`config.mk`:
```
export PLATFORM = asap7
export DESIGN_NAME = morse_element_ctrl
export DESIGN_NICKNAME = d
export VERILOG_FILES = /design/src/rtl/morse_pkg.sv /design/src/rtl/unit_counter.sv /design/src/rtl/morse_element_ctrl.sv
export SDC_FILE = /design/constraint.sdc
export NUM_CORES = 1
export LEC_CHECK = 0
export BUFFER_PORTS_ARGS = -buffer_cell BUFx3_ASAP7_75t_R
export CORE_ASPECT_RATIO = 1.2
export CORE_UTILIZATION = 55
export CORNER = WC
export DETAILED_ROUTE_END_ITERATION = 8
export PLACE_DENSITY = 0.76
export SLEW_MARGIN = 5
export SYNTH_ARGS = -nofsm -noshare
export SYNTH_HDL_FRONTEND = slang
export SYNTH_SLANG_ARGS = --single-unit
```
`constraint.sdc`:
```
# times in ps, capacitances in fF
create_clock -name clk -period 1346 [get_ports clk]
set_input_delay 269.2 -clock clk [delete_from_list [all_inputs] [get_ports clk]]
set_output_delay 269.2 -clock clk [all_outputs]
set_load 0.5 [all_outputs]
```
`src/rtl/morse_pkg.sv`:
```
// Shared types and default timing constants for the Morse element controller.
package morse_pkg;

    typedef enum logic [1:0] {
        IDLE,
        PRESS,
        GAP,
        WAIT_WORD
    } ctrl_state_t;

    typedef enum logic {
        ELEM_DOT  = 1'b0,
        ELEM_DASH = 1'b1
    } elem_t;

    localparam int unsigned DEF_UNIT_TICKS       = 1000;
    localparam int unsigned DEF_DASH_UNITS       = 2;
    localparam int unsigned DEF_LETTER_GAP_UNITS = 3;
    localparam int unsigned DEF_WORD_GAP_UNITS   = 7;
    localparam int unsigned DEF_MAX_UNITS        = 15;
    localparam int unsigned DEF_MAX_ELEMS        = 6;

endpackage

```
`src/rtl/unit_counter.sv`:
```
// Tick prescaler feeding a saturating Morse-unit counter, with a threshold compare.
module unit_counter
    import morse_pkg::*;
#(
    parameter  int unsigned UNIT_TICKS = DEF_UNIT_TICKS,
    parameter  int unsigned MAX_UNITS  = DEF_MAX_UNITS,
    localparam int unsigned UNIT_W     = $clog2(MAX_UNITS + 1)
) (
    input  logic              clk,
    input  logic              reset,
    input  logic              load,
    input  logic              count_cur,
    input  logic [UNIT_W-1:0] thresh,
    output logic [UNIT_W-1:0] units_o,
    output logic              reached_o
);

    localparam int unsigned       TICK_W    = (UNIT_TICKS > 1) ? $clog2(UNIT_TICKS) : 1;
    localparam logic [TICK_W-1:0] TICK_LAST = TICK_W'(UNIT_TICKS - 1);
    localparam logic [UNIT_W-1:0] UNIT_SAT  = UNIT_W'(MAX_UNITS);

    logic [TICK_W-1:0] tick_cnt;
    logic [UNIT_W-1:0] unit_cnt;
    logic [UNIT_W-1:0] unit_next;
    logic              tick_wrap;

    // count_cur folds the sample being taken this cycle into the compare,
    // so a threshold is seen on the very sample that completes it.
    always_comb begin
        tick_wrap = (tick_cnt == TICK_LAST);
        unit_next = unit_cnt;
        if (tick_wrap && (unit_cnt != UNIT_SAT)) begin
            unit_next = unit_cnt + UNIT_W'(1);
        end
        reached_o = ((count_cur ? unit_next : unit_cnt) >= thresh);
    end

    always_ff @(posedge clk or posedge reset) begin
        if (reset) begin
            tick_cnt <= '0;
            unit_cnt <= '0;
        end else if (load) begin
            tick_cnt <= TICK_W'(1);
            unit_cnt <= '0;
        end else begin
            tick_cnt <= tick_wrap ? '0 : tick_cnt + TICK_W'(1);
            unit_cnt <= unit_next;
        end
    end

    assign units_o = unit_cnt;

endmodule

```
`src/rtl/morse_element_ctrl.sv`:
```
// Classifies debounced key intervals into dot/dash/letter/word events and
// assembles the element pattern of each letter for the character decoder.
module morse_element_ctrl
    import morse_pkg::*;
#(
    parameter int unsigned UNIT_TICKS       = DEF_UNIT_TICKS,
    parameter int unsigned DASH_UNITS       = DEF_DASH_UNITS,
    parameter int unsigned LETTER_GAP_UNITS = DEF_LETTER_GAP_UNITS,
    parameter int unsigned WORD_GAP_UNITS   = DEF_WORD_GAP_UNITS,
    parameter int unsigned MAX_UNITS        = DEF_MAX_UNITS,
    parameter int unsigned MAX_ELEMS        = DEF_MAX_ELEMS
) (
    input  logic                               clk,
    input  logic                               reset,
    input  logic                               key_i,
    output logic                               dot_o,
    output logic                               dash_o,
    output logic                               letter_end_o,
    output logic [MAX_ELEMS-1:0]               letter_code_o,
    output logic [$clog2(MAX_ELEMS+1)-1:0]     letter_len_o,
    output logic                               letter_err_o,
    output logic                               word_end_o,
    output logic                               busy_o
);

    localparam int unsigned       UNIT_W    = $clog2(MAX_UNITS + 1);
    localparam int unsigned       LEN_W     = $clog2(MAX_ELEMS + 1);
    localparam logic [UNIT_W-1:0] DASH_TH   = UNIT_W'(DASH_UNITS);
    localparam logic [UNIT_W-1:0] LETTER_TH = UNIT_W'(LETTER_GAP_UNITS);
    localparam logic [UNIT_W-1:0] WORD_TH   = UNIT_W'(WORD_GAP_UNITS);
    localparam logic [LEN_W-1:0]  LEN_MAX   = LEN_W'(MAX_ELEMS);

    ctrl_state_t          state;
    logic                 key_prev;
    logic [MAX_ELEMS-1:0] code;
    logic [LEN_W-1:0]     len;
    logic                 err;

    logic [UNIT_W-1:0]    units;
    logic [UNIT_W-1:0]    gap_thresh;
    logic                 gap_reached;
    logic                 key_rise;
    logic                 cnt_load;
    elem_t                elem;

    always_comb begin
        key_rise   = key_i && !key_prev;
        elem       = (units >= DASH_TH) ? ELEM_DASH : ELEM_DOT;
        gap_thresh = (state == WAIT_WORD) ? WORD_TH : LETTER_TH;
        cnt_load   = 1'b0;
        case (state)
            IDLE:           cnt_load = key_rise;
            PRESS:          cnt_load = !key_i;
            GAP, WAIT_WORD: cnt_load = key_i;
            default:        cnt_load = 1'b0;
        endcase
    end

    // Only key-up samples count toward a gap; a key-down sample is compared
    // against the gap already accumulated.
    unit_counter #(
        .UNIT_TICKS (UNIT_TICKS),
        .MAX_UNITS  (MAX_UNITS)
    ) u_unit_counter (
        .clk       (clk),
        .reset     (reset),
        .load      (cnt_load),
        .count_cur (!key_i),
        .thresh    (gap_thresh),
        .units_o   (units),
        .reached_o (gap_reached)
    );

    always_ff @(posedge clk or posedge reset) begin
        if (reset) begin
            state         <= IDLE;
            key_prev      <= 1'b1;
            code          <= '0;
            len           <= '0;
            err           <= 1'b0;
            dot_o         <= 1'b0;
            dash_o        <= 1'b0;
            letter_end_o  <= 1'b0;
            letter_code_o <= '0;
            letter_len_o  <= '0;
            letter_err_o  <= 1'b0;
            word_end_o    <= 1'b0;
            busy_o        <= 1'b0;
        end else begin
            key_prev      <= key_i;
            dot_o         <= 1'b0;
            dash_o        <= 1'b0;
            letter_end_o  <= 1'b0;
            letter_code_o <= '0;
            letter_len_o  <= '0;
            letter_err_o  <= 1'b0;
            word_end_o    <= 1'b0;

            case (state)
                IDLE: begin
                    if (key_rise) begin
                        state  <= PRESS;
                        busy_o <= 1'b1;
                    end
                end

                PRESS: begin
                    if (!key_i) begin
                        dot_o  <= (elem == ELEM_DOT);
                        dash_o <= (elem == ELEM_DASH);
                        if (len == LEN_MAX) begin
                            err <= 1'b1;
                        end else begin
                            code <= MAX_ELEMS'({code, logic'(elem)});
                            len  <= len + LEN_W'(1);
                        end
                        state <= GAP;
                    end
                end

                GAP: begin
                    if (gap_reached) begin
                        letter_end_o  <= 1'b1;
                        letter_code_o <= code;
                        letter_len_o  <= len;
                        letter_err_o  <= err;
                        code          <= '0;
                        len           <= '0;
                        err           <= 1'b0;
                    end
                    if (key_i) begin
                        state <= PRESS;
                    end else if (gap_reached) begin
                        state <= WAIT_WORD;
                    end
                end

                WAIT_WORD: begin
                    if (gap_reached) begin
                        word_end_o <= 1'b1;
                    end
                    if (key_i) begin
                        state <= PRESS;
                    end else if (gap_reached) begin
                        state  <= IDLE;
                        busy_o <= 1'b0;
                    end
                end

                default: begin
                    state  <= IDLE;
                    busy_o <= 1'b0;
                end
            endcase
        end
    end

endmodule

```
# Word-level counts from Yosys, hierarchy flattened
# Cells that the tools add are included.
# Widths: inputs -> output; s select.
[totals]
ff_bits = 42
in_bits = 3
output_inout_bits = 15
wordCells = 91
[op_classes]
add_sub_neg = 3
order_cmp = 2
n_eq_ne = 15
muxes = 43
bitwise = 1
reduce_logical = 12
[op_table]
columns = ["cell", "n"]
rows = [
  ["$mux 6", 5],
  ["$mux 10", 2],
  ["$mux 3", 6],
  ["$reduce_and 4->1", 4],
  ["$mux 1", 15],
  ["$ne 2x2->1 const B", 7],
  ["$mux 2", 6],
  ["$mux 4", 3],
  ["$pmux 6 s2", 1],
  ["$add 10x1->10 const B", 1],
  ["$eq 10x10->1 const B", 1],
  ["$pmux 2 s4", 1],
  ["$ne 3x3->1 const B", 2],
  ["$pmux 3 s2", 1],
  ["$add 4x1->4 const B", 1],
  ["$eq 2x2->1 const B", 2],
  ["$ge 4x2->1 const B", 1],
  ["$ge 4x3->1", 1],
  ["$ne 4x4->1 const B", 1],
  ["$pmux 1 s2", 2],
  ["$reduce_bool 2->1", 2],
  ["$add 3x1->3 const B", 1],
  ["$eq 3x3->1 const B", 1],
  ["$pmux 1 s3", 1],
  ["6 further kinds", 8],
]

# Depth between registers and ports, before layout
# Gate-level depths: netlist of run 1.
[depth]
depth_word = 8
ltp_mapped = 8

# Hierarchy
# A second synthesis of run 1 with hierarchy kept.
[hier_totals]
hier_cells = 208
hier_area_um2 = 31.755
[modules_own_cells]
columns = ["module", "n_inst", "cells_per_inst", "area_per_inst_um2"]
rows = [
  ["morse_element_ctrl", 1, 117, 18.750],
  ["unit_counter", 1, 91, 13.005],
]

# Least setup slack after synthesis of run 1
# Ideal clock, no wire load.
[synth_timing]
kind = "in2reg"
from = "input key_i"
to = "register state[1]"
setup_time_ps = 37.3
arrival_ps = 568.7
slack_ps = 740.1
cell_stages = 7
path_buffers = 2
cell_sequence = "BUFx2 OR4x1 OR3x1 AO21x1 AO21x2 BUFx12f AOI21x1"
[synth_via]
elab_chain_cells = 4
elab_cells_between_ends = 11
classes_between = "order compare: 1; eq/ne: 4; mux: 4; reduce/logical: 2"
[synth_lines]
columns = ["item", "line_no", "text"]
rows = [
  ["start, declared", "morse_element_ctrl.sv:15", "input logic key_i,"],
  ["$mux 4", "unit_counter.sv:35", "reached_o = ((count_cur ? unit_next : unit_cnt) >= thresh);"],
  ["$ge 4x3->1", "unit_counter.sv:35", ""],
  ["$ne 3x3->1 (no source line)", "n/a", ""],
  ["$reduce_and 4->1 (no source line)", "n/a", ""],
  ["end signal, assigned", "morse_element_ctrl.sv:76", "state <= IDLE;"],
  ["end signal, assigned", "morse_element_ctrl.sv:102", "state <= PRESS;"],
  ["end signal, assigned", "morse_element_ctrl.sv:117", "state <= GAP;"],
  ["end, declared", "morse_element_ctrl.sv:33", "ctrl_state_t state;"],
]
# Several ways; a longest one is shown, not always the timed one.
# A chain may end at the register's enable or synchronous reset.

# Final worst setup path of run 1
[layout_timing]
from = "input key_i"
to = "register letter_code_o[4]"
[layout_via]
elab_chain_cells = 4
[layout_lines]
columns = ["item", "line_no", "text"]
rows = [
  ["$mux 4", "unit_counter.sv:35", ""],
  ["$ge 4x3->1", "unit_counter.sv:35", ""],
  ["$mux 6", "morse_element_ctrl.sv:122", "if (gap_reached) begin"],
  ["$mux 6", "morse_element_ctrl.sv:99", "case (state)"],
  ["end signal, assigned", "morse_element_ctrl.sv:124", "letter_code_o <= code;"],
  ["end, declared", "morse_element_ctrl.sv:19", "output logic [MAX_ELEMS-1:0] letter_code_o,"],
]
# No other way between the ends.

==> impl_metrics.env, run 1 <==
export IMPL_min_path_type="register to register"
export IMPL_cts_setup_buffers=0
export IMPL_fp_dieH_um=10.23
export IMPL_syn_area_per_cell_um2=0.1466
export IMPL_h_tree_depth=2
export IMPL_max_freq_mhz=1747
export IMPL_antenna_left=0
export IMPL_worstSetupStartpointType="primary input"
export IMPL_ir_drop_uv=535.4
export IMPL_powerDensity_mw_per_mm2=1759
export IMPL_routed_wl_um=437
export IMPL_final_cells=331
export IMPL_worst_slack_ps=773.5
export IMPL_end_kind="register"
export IMPL_rr_worst_depth=6
export IMPL_postCtsHoldBufs=0
export IMPL_drive_gt1_share_pct=20.66
export IMPL_drtPass1Iterations=3
export IMPL_worstHoldStart="code[5]"
export IMPL_yosysTopAreaCell="DFFASRHQNx1"
export IMPL_hold_viol=0
export IMPL_cts_sinks=42
export IMPL_ctsResizeCount=0
export IMPL_rsz0062_at_grt="no"
export IMPL_clk_latency_ps=81
export IMPL_p_leak_nw=359.5
export IMPL_wl_m2_um=161
export IMPL_pre_cts_ws_ps=683.4
export IMPL_syn_area_um2=31.07
export IMPL_fillers=302
export IMPL_synth_area_leaders="DFFASRHQNx1, OR3x1, AND3x1"
export IMPL_synth_seq_cells=42
export IMPL_die_w_um=8.861
export IMPL_clock_skew_ps=9.360
export IMPL_regToRegStartpoint="u_unit_counter.tick_cnt[0]"
export IMPL_synth_top_cell_area_share_pct=51.24
export IMPL_dr_wl_m4_um=32
export IMPL_timing_final_crit_period_ps=572.5
export IMPL_status="finished clean"
export IMPL_setup_violations=0
export IMPL_hold_path_depth=1
export IMPL_synth_ff_type="DFFASRHQNx1"
export IMPL_area_growth_pct=16.61
export IMPL_insertedDiodeCount=0
export IMPL_start_util_pct=56.38
export IMPL_path_clk_slew_ps=60
export IMPL_clockBufferDepth=2
export IMPL_coreArea_um2=55.11
export IMPL_drv_cap=0
export IMPL_cp_required_ps=1400
export IMPL_hold_path_endpoint="code[5]"
export IMPL_layout_nets=273
export IMPL_async_reset_ff_share_pct=100.0
export IMPL_route_m3_wl_um=231
export IMPL_fin_crit_sh_pct=42.53
export IMPL_cts_root_buf="BUFx2"
export IMPL_dieArea_um2=90.67
export IMPL_drt_initial_drc_count=17
export IMPL_crit_path_max_fanout=16
export IMPL_dpl_hpwl_um=337.6
export IMPL_grt_start_max_net_pins=34
export IMPL_synth_cells=212
export IMPL_viasPerCell=5.861
export IMPL_rrSetupSlack_ps=800
export IMPL_wl_per_cell_um=1.320
export IMPL_seq_area_frac_synth_pct=51.24
export IMPL_yosys_cell_types_count=32
export IMPL_place_gp_congestion=0.5221
export IMPL_synth_top_cells_by_count="DFFASRHQNx1, INVx1, OR3x1"
export IMPL_worst_setup_path_type="primary input to register"
export IMPL_grt_pass1_vias=1741
export IMPL_reg2reg_to="code[3]"
export IMPL_tightest_slew_ps=210.0
export IMPL_yosysWarnings=1
export IMPL_cts_tree="built"
export IMPL_drc=0
export IMPL_critPathArrivalTime_ps=627
export IMPL_io_pins=18
export IMPL_fin_tns_setup_ps=0
export IMPL_io_buffers=17
export IMPL_rows=30
export IMPL_dp_cells=323
export IMPL_vias=1940
export IMPL_yosysMostFrequentCell="DFFASRHQNx1"
export IMPL_maxSlewHeadroom_pct=34.37
export IMPL_grt_pass1_wl_um=754
export IMPL_grt_usage_pct=6.436
export IMPL_slew_violations=0
export IMPL_grt_ovfl_total=0
export IMPL_numCtsBuffers=5
## power by group
group,total (mW),internal [mW],switching (mW)
combinational,0.0166,0.00789,0.00849
clock,0.0169,0.00769,0.00919
sequential,0.0302,0.0253,0.00484
## metrics by stage
stage / power, mW / cell area, µm² / hold WS [ps] / utilization [%]
2_1_floorplan: 0.04583 / 32.86 / 79.09 / -
3_3_place_gp: 0.04739 / 35.40 / 85.07 / 64.23
3_5_place_dp: 0.04759 / 35.40 / 85.73 / 64.23
4_1_cts: 0.06411 / 36.23 / 83.74 / 65.74
5_1_grt: 0.06616 / 36.23 / 86.07 / 65.74
6_report: 0.06373 / 36.23 / 82.43 / 65.74
## registers in the layout (all words and copies together) (netlist names), 2 cells and up
signal                   cells
u_unit_counter.units_o       4
u_unit_counter.tick_cnt     10
letter_code_o                6
state                        2
letter_len_o                 3
code                         6
len                          3
## critical path, cell delays in order
cell and delay, ps:
BUFx3 40, INVx1 37, AND4x1 58, AND4x1 51, AO211x2 40, AO21x2 71
AND3x2 58
## logic make-up (layout without fill, tap and decap cells)
logic type / Yosys count / after routing / share of synthesized area [%]
simple gates: 85 / 85 / 25.43
buf+inv: 44 / 62 / 7.602
flops: 42 / 42 / 51.24
compound gates: 38 / 38 / 14.55
xor+xnor: 2 / 2 / 1.032
other cells: 1 / 42 / 0.1408
## worst max-delay path by stage
stage           from          endpoint
3_5_place_dp   key_i  letter_code_o[4]
5_1_grt        key_i  letter_code_o[4]
2_1_floorplan  key_i          state[1]
3_3_place_gp   key_i  letter_code_o[2]
4_1_cts        key_i  letter_code_o[4]
6_report       key_i  letter_code_o[4]
## final cells by class
type	instances	area, µm²	share of cell area [%]
sequential	42	15.92	43.94
multi-input combinational	125	12.74	35.17
tie	42	1.837	5.070
tap	60	1.750	4.829
inverter	36	1.589	4.386
timing repair buffer	18	1.560	4.306
clock buffer	7	0.7436	2.052
clock inverter	1	0.08748	0.2414
## layer usage
| layer | global-route usage (%) | part of all wire (%) |
|---|---|---|
| M6 | 0 | 0 |
| M4 | 2.158 | 7.3 |
| M5 | 2.231 | 2.7 |
| M7 | 0 | 0 |
| M2 | 13.28 | 37 |
| M3 | 13.69 | 53 |
## placed cells by master, fill, tap and decap left out, types with 2 or more instances in the layout
cell type / netlist / routed
DFFASRHQNx1: 42 / 42
TIEHIx1: 1 / 42
INVx1: 36 / 35
OR3x1: 22 / 22
AND3x1: 18 / 18
BUFx3: 1 / 17
OAI21x1: 12 / 12
NAND2x1: 10 / 10
AO21x1: 9 / 9
NOR2x1: 7 / 7
AND2x2: 6 / 6
BUFx2: 6 / 6
AOI21x1: 5 / 5
AND3x2: 5 / 5
OR4x1: 4 / 4
OR2x2: 4 / 4
AOI211x1: 3 / 3
OA21x2: 3 / 3
OA211x2: 2 / 2
AND4x1: 2 / 2
OR2x4: 2 / 2
AND2x4: 2 / 2
No activity file was read; power rests on OpenSTA's default activity.
==> run 2, diff against run 1 <==
--- a/config.mk
+++ b/config.mk
@@ -5,12 +5,13 @@
 export SDC_FILE = /design/constraint.sdc
 export NUM_CORES = 1
 export LEC_CHECK = 0
+export ABC_AREA = 1
 export BUFFER_PORTS_ARGS = -buffer_cell BUFx3_ASAP7_75t_R
 export CORE_ASPECT_RATIO = 1.2
 export CORE_UTILIZATION = 55
 export CORNER = WC
 export DETAILED_ROUTE_END_ITERATION = 8
-export PLACE_DENSITY = 0.76
+export PLACE_DENSITY = 0.75
 export SLEW_MARGIN = 5
 export SYNTH_ARGS = -nofsm -noshare
 export SYNTH_HDL_FRONTEND = slang
==> constraint.sdc (replaced) <==
# times in ps, capacitances in fF
create_clock -name clk -period 530 [get_ports clk]
set_input_delay 106 -clock clk [delete_from_list [all_inputs] [get_ports clk]]
set_output_delay 106 -clock clk [all_outputs]
set_load 0.5 [all_outputs]
==> impl_metrics.env, run 2 <==
export IMPL_grt_ovfl_total=0
export IMPL_cts_root_buf="BUFx2"
export IMPL_rrSetupSlack_ps=16
export IMPL_dp_cells=381
export IMPL_rr_worst_depth=13
export IMPL_synth_ff_type="DFFASRHQNx1"
export IMPL_worst_slack_ps=16.11
export IMPL_ctsResizeCount=0
export IMPL_synth_compound_area_share_pct=12.01
export IMPL_grt_start_max_net_pins=32
export IMPL_vias=2182
export IMPL_finish_instance_area_um2=42.38
export IMPL_worst_setup_path_type="register to register"
export IMPL_yosysTopAreaCell="DFFASRHQNx1"
export IMPL_ir_drop_uv=2009
export IMPL_fin_util_pct=67.79
export IMPL_worstSetupStartpointType="register"
export IMPL_fin_crit_sh_pct=96.96
export IMPL_coreArea_um2=62.52
export IMPL_p_leak_nw=434.2
export IMPL_synth_top_cell_area_share_pct=45.09
export IMPL_regMostFlops="u_unit_counter.tick_cnt"
export IMPL_cts_sinks=42
export IMPL_clock_skew_ps=10.05
export IMPL_tightest_slew_ps=137.0
export IMPL_final_cells=398
export IMPL_dpl_cell_area_um2=40.87
export IMPL_syn_area_per_cell_um2=0.1390
export IMPL_status="finished clean"
export IMPL_syn_area_um2=35.31
export IMPL_grt_usage_pct=7.169
export IMPL_worstHoldStart="key_i"
export IMPL_area_growth_pct=20.02
export IMPL_cpPeakStageDelay_ps=115
export IMPL_drt_initial_drc_count=38
export IMPL_die_w_um=9.314
export IMPL_routed_wl_um=535
export IMPL_max_freq_mhz=1946
export IMPL_grt_pass1_wl_um=918
export IMPL_drive_gt1_share_pct=25.45
export IMPL_drc=0
export IMPL_m4_usage_pct=2.228
export IMPL_drv_cap=0
export IMPL_start_util_pct=56.48
export IMPL_dpl_hpwl_um=409.2
export IMPL_path_clk_slew_ps=61
export IMPL_yosys_area_share_adder_pct=0
export IMPL_end_kind="register"
export IMPL_synth_seq_cells=42
export IMPL_cp_required_ps=583
export IMPL_io_pins=18
export IMPL_path_buf_inv=2
export IMPL_synth_top_cells_by_count="INVx1, DFFASRHQNx1, AND3x1"
export IMPL_cpMaxStageDelayCell="DFFASRHQNx1"
export IMPL_final_cell_mix="INVx1, DFFASRHQNx1, TIEHIx1"
export IMPL_io_buffers=17
export IMPL_cts_tree="built"
export IMPL_viasPerCell=5.482
export IMPL_cp_cell_sequence="NOR2x2, NAND3x2, INVx1, NAND2x2, OAI21x1, NAND2x1, AOI21x1, AOI21x1, NOR2x2, AOI21x1, BUFx5, NAND3x1, NAND2x2"
export IMPL_rows=32
export IMPL_final_common_cell="INVx1"
export IMPL_async_reset_ff_share_pct=100.0
export IMPL_h_tree_depth=2
export IMPL_postCtsHoldBufs=0
export IMPL_clk_latency_ps=83
export IMPL_numCtsBuffers=5
export IMPL_clockBufferDepth=2
export IMPL_reg2reg_to="code[4]"
export IMPL_reg_top3="u_unit_counter.tick_cnt (10), code (6), letter_code_o (6)"
export IMPL_insertedDiodeCount=0
export IMPL_hold_path_depth=1
export IMPL_yosysWarnings=1
export IMPL_antenna_left=0
export IMPL_regToRegStartpoint="u_unit_counter.tick_cnt[1]"
export IMPL_crit_top_cell="AOI21x1"
export IMPL_slew_violations=0
export IMPL_critPathArrivalTime_ps=567
export IMPL_synth_comb_area_leader="simple AND/OR/NAND/NOR gates"
export IMPL_power_total_mw=0.2329
export IMPL_largest_register_ffs=10
export IMPL_pre_cts_ws_ps=12.86
export IMPL_drtPass1Iterations=2
export IMPL_yosys_cell_types_count=26
export IMPL_yosysMostFrequentCell="INVx1"
export IMPL_hold_viol=0
export IMPL_dieArea_um2=100.4
export IMPL_holdWs_ps=22.76
export IMPL_maxSlewHeadroom_pct=57.20
export IMPL_yosys_area_share_simple_pct=32.74
export IMPL_grt_pass1_vias=2053
export IMPL_hold_path_endpoint="key_prev"
export IMPL_fin_tns_setup_ps=0
export IMPL_seq_area_frac_synth_pct=45.09
export IMPL_grtUsagem2_pct=15.29
export IMPL_min_path_type="primary input to register"
export IMPL_path_delay_family="simple AND/OR/NAND/NOR gates"
export IMPL_place_gp_congestion=0.5238
export IMPL_crit_path_max_fanout=10
export IMPL_synth_cells=254
export IMPL_grt_busiest_layer="M3"
export IMPL_setup_violations=0
export IMPL_layout_nets=336
export IMPL_gr_usage_m3_pct=15.39
export IMPL_fp_dieH_um=10.78
export IMPL_wl_per_cell_um=1.344
export IMPL_yosys_area_share_xor_xnor_pct=0.9496
export IMPL_powerDensity_mw_per_mm2=5496
export IMPL_timing_final_crit_period_ps=513.9
export IMPL_synth_area_leaders="DFFASRHQNx1, AND3x1, INVx1"
[run 2: logic make-up after synthesis]
| logic type | after synthesis |
|---|---|
| other | 1 |
| DFF | 42 |
| xor gates and xnor gates | 2 |
| AOI/OAI and AO/OA | 39 |
| and+or+nand+nor | 106 |
| buffers and inverters | 64 |
[run 2: repair_timing]
item,CTS,global route
endpoints found under the hold margin,0,0
setup buffers,0,9
endpoints found under the setup margin,0,22
[run 2: report_power, final]
part	total (mW)	internal (mW)	switching (mW)
Combinational	0.117	0.0416	0.0754
Clock	0.0435	0.0196	0.0240
Sequential	0.0720	0.0629	0.00908
Total	0.233	0.124	0.108
[run 2: cell type report]
type,instances,area [µm²]
inverters,57,2.595
clock buffers,7,0.7436
fillers,361,20.14
well taps,64,1.866
tie cells,42,1.837
flip-flops and latches,42,15.92
multi-input cells,147,16.14
clock inverters,1,0.08748
repair buffers,38,3.193
[run 2: routing by layer]
layer  part of all wire [%]  wire [µm]
M3                       51        273
M6                        0          0
M2                       37        198
M7                        0          0
M5                      1.9         10
M4                      9.7         52
[run 2: how the worst max path moves through the flow]
stage                                     startpoint       to  slack [ps]  cells after the start
after floorplan            u_unit_counter.units_o[2]  code[0]          23                     11
after global placement    u_unit_counter.tick_cnt[5]   len[0]          22                     13
after detailed placement  u_unit_counter.tick_cnt[5]  code[5]          13                     13
after CTS                 u_unit_counter.tick_cnt[5]  code[4]         0.8                     14
after global routing      u_unit_counter.tick_cnt[5]  code[4]        -0.6                     13
final                     u_unit_counter.tick_cnt[1]  code[4]          16                     13
==> run 3, diff against run 2 <==
--- a/config.mk
+++ b/config.mk
@@ -7,11 +7,13 @@
 export LEC_CHECK = 0
 export ABC_AREA = 1
 export BUFFER_PORTS_ARGS = -buffer_cell BUFx3_ASAP7_75t_R
+export CELL_PAD_IN_SITES_DETAIL_PLACEMENT = 0
+export CELL_PAD_IN_SITES_GLOBAL_PLACEMENT = 1
 export CORE_ASPECT_RATIO = 1.2
-export CORE_UTILIZATION = 55
+export CORE_UTILIZATION = 49
 export CORNER = WC
 export DETAILED_ROUTE_END_ITERATION = 8
-export PLACE_DENSITY = 0.75
+export PLACE_DENSITY_LB_ADDON = 0.1
 export SLEW_MARGIN = 5
 export SYNTH_ARGS = -nofsm -noshare
 export SYNTH_HDL_FRONTEND = slang
==> impl_metrics.env, run 3 (synthesis results as in run 2) <==
export IMPL_postCtsHoldBufs=0
export IMPL_final_cell_mix="INVx1, DFFASRHQNx1, TIEHIx1"
export IMPL_cts_root_buf="BUFx2"
export IMPL_route_m3_wl_um=281
export IMPL_clkPwrFrac_pct=18.6
export IMPL_grt_pass1_vias=2110
export IMPL_holdWs_ps=29.01
export IMPL_path_delay_family="simple AND/OR/NAND/NOR gates"
export IMPL_h_tree_depth=2
export IMPL_dieArea_um2=110.2
export IMPL_hold_path_endpoint="key_prev"
export IMPL_vias=2153
export IMPL_fin_crit_sh_pct=95.79
export IMPL_layout_nets=331
export IMPL_slew_violations=0
export IMPL_dr_wl_m4_um=36
export IMPL_final_cells=397
export IMPL_ir_drop_uv=2029
export IMPL_io_buffers=17
export IMPL_routed_wl_um=534
export IMPL_numCtsBuffers=5
export IMPL_rrSetupSlack_ps=22
export IMPL_grt_ovfl_total=0
export IMPL_crit_path_max_fanout=9
export IMPL_worst_setup_path_type="register to register"
export IMPL_critPathArrivalTime_ps=559
export IMPL_reg_top3="u_unit_counter.tick_cnt (10), code (6), letter_code_o (6)"
export IMPL_drtPass1Iterations=5
export IMPL_cp_required_ps=582
export IMPL_die_w_um=9.749
export IMPL_path_buf_inv=1
export IMPL_cts_sinks=42
export IMPL_reg2reg_to="len[0]"
export IMPL_clock_skew_ps=9.168
export IMPL_drt_initial_drc_count=26
export IMPL_coreArea_um2=70.89
export IMPL_dp_cells=383
export IMPL_area_growth_pct=19.40
export IMPL_start_util_pct=49.82
export IMPL_rows=34
export IMPL_final_common_cell="INVx1"
export IMPL_fin_tns_setup_ps=0
export IMPL_cpPeakStageDelay_ps=119
export IMPL_timing_final_crit_period_ps=507.7
export IMPL_drive_gt1_share_pct=24.92
export IMPL_combPwrFrac_pct=48.7
export IMPL_crit_top_cell="OAI21x1"
export IMPL_cts_tree="built"
export IMPL_end_kind="register"
export IMPL_antenna_left=0
export IMPL_p_int_mw=0.1230
export IMPL_regToRegStartpoint="u_unit_counter.tick_cnt[8]"
export IMPL_status="finished clean"
export IMPL_place_gp_congestion=0.5416
export IMPL_drv_cap=0
export IMPL_power_total_mw=0.2295
export IMPL_regMostFlops="u_unit_counter.tick_cnt"
export IMPL_fp_dieH_um=11.30
export IMPL_clockBufferDepth=2
export IMPL_p_leak_nw=429.2
export IMPL_grt_usage_pct=6.459
export IMPL_wl_per_cell_um=1.345
export IMPL_largest_register_ffs=10
export IMPL_powerDensity_mw_per_mm2=5443
export IMPL_grt_start_max_net_pins=34
export IMPL_switching_share_pct=46.22
export IMPL_dpl_hpwl_um=412.4
export IMPL_cpMaxStageDelayCell="DFFASRHQNx1"
export IMPL_wl_m2_um=204
export IMPL_insertedDiodeCount=0
export IMPL_grt_pass1_wl_um=919
export IMPL_setup_violations=0
export IMPL_rr_worst_depth=12
export IMPL_hold_path_depth=1
export IMPL_min_path_type="primary input to register"
export IMPL_clk_latency_ps=80
export IMPL_max_freq_mhz=1970
export IMPL_p_switching_mw=0.1061
export IMPL_hold_viol=0
export IMPL_io_pins=18
export IMPL_worstSetupStartpointType="register"
export IMPL_drc=0
export IMPL_cp_cell_sequence="NOR2x1, NAND3x2, NOR2x2, NAND2x2, XOR2x1, AOI21x1, OAI21x1, NAND2x1, OAI21x1, BUFx6f, OAI21x1, NAND2x2"
export IMPL_seqPwrFrac_pct=32.7
export IMPL_tightest_slew_ps=223.6
export IMPL_worstHoldStart="key_i"
export IMPL_path_clk_slew_ps=59
export IMPL_maxSlewHeadroom_pct=30.13
export IMPL_viasPerCell=5.423
[run 3: power groups by stage]
stage / Clock [mW] / Combinational, mW / Sequential [mW]
after floorplan: 0 / 0.102 / 0.0715
after global placement: 0 / 0.110 / 0.0769
after detailed placement: 0 / 0.110 / 0.0769
after CTS: 0.0439 / 0.111 / 0.0752
after global routing: 0.0458 / 0.118 / 0.0759
final: 0.0427 / 0.112 / 0.0749
[run 3: worst max-delay path by stage]
stage               endpoint  cells past startpoint                        from  slack (ps)
floorplan            code[0]                     11   u_unit_counter.units_o[2]          23
global placement      len[2]                     13  u_unit_counter.tick_cnt[0]          18
detailed placement    len[2]                     13  u_unit_counter.tick_cnt[0]          15
CTS                 state[0]                     13  u_unit_counter.tick_cnt[5]           3
global route        state[0]                     13  u_unit_counter.tick_cnt[0]       -0.03
finish                len[0]                     12  u_unit_counter.tick_cnt[8]          22
[run 3: layout make-up]
type	count	area, µm²
Multi-Input combinational cell	147	16.14
Inverter	57	2.624
Fill cell	410	28.72
Sequential cell	42	15.92
Tap cell	68	1.983
Clock buffer	8	0.8165
Timing Repair Buffer	33	2.843
Tie cell	42	1.837
[run 3: what timing repair did]
item                       CTS  global route
hold endpoints to repair     0             0
setup endpoints to repair    0            22
resized for setup            0             4
setup buffers                0             6
[run 3: worst register-to-register path: stages (launching register included)]
cell	delay [ps]
DFFASRHQNx1	119
NOR2x1	40
NAND3x2	37
NOR2x2	33
NAND2x2	27
XOR2x1	44
AOI21x1	26
OAI21x1	24
NAND2x1	22
OAI21x1	23
BUFx6f	37
OAI21x1	23
NAND2x2	23
[run 3: layer usage]
metal / track usage (%) / vias to the layer above / part of all wire, %
M1: - / 883 / -
M2: 13.06 / 1187 / 38
M3: 14.58 / 74 / 53
M4: 1.820 / 9 / 6.7
M5: 1.803 / 0 / 2.2
M6: 0 / 0 / 0
M7: 0 / - / 0
[run 3: stage by stage]
| stage | worst slack [ps] | utilization [%] | cell area [µm²] |
|---|---|---|---|
| after floorplan | 23.13 | - | 37.11 |
| after global routing | -0.03264 | 59.48 | 42.17 |
| after global placement | 18.21 | 57.59 | 40.82 |
| after CTS | 3.295 | 58.74 | 41.64 |
| after detailed placement | 14.57 | 57.59 | 40.82 |
| final | 22.32 | 59.48 | 42.17 |
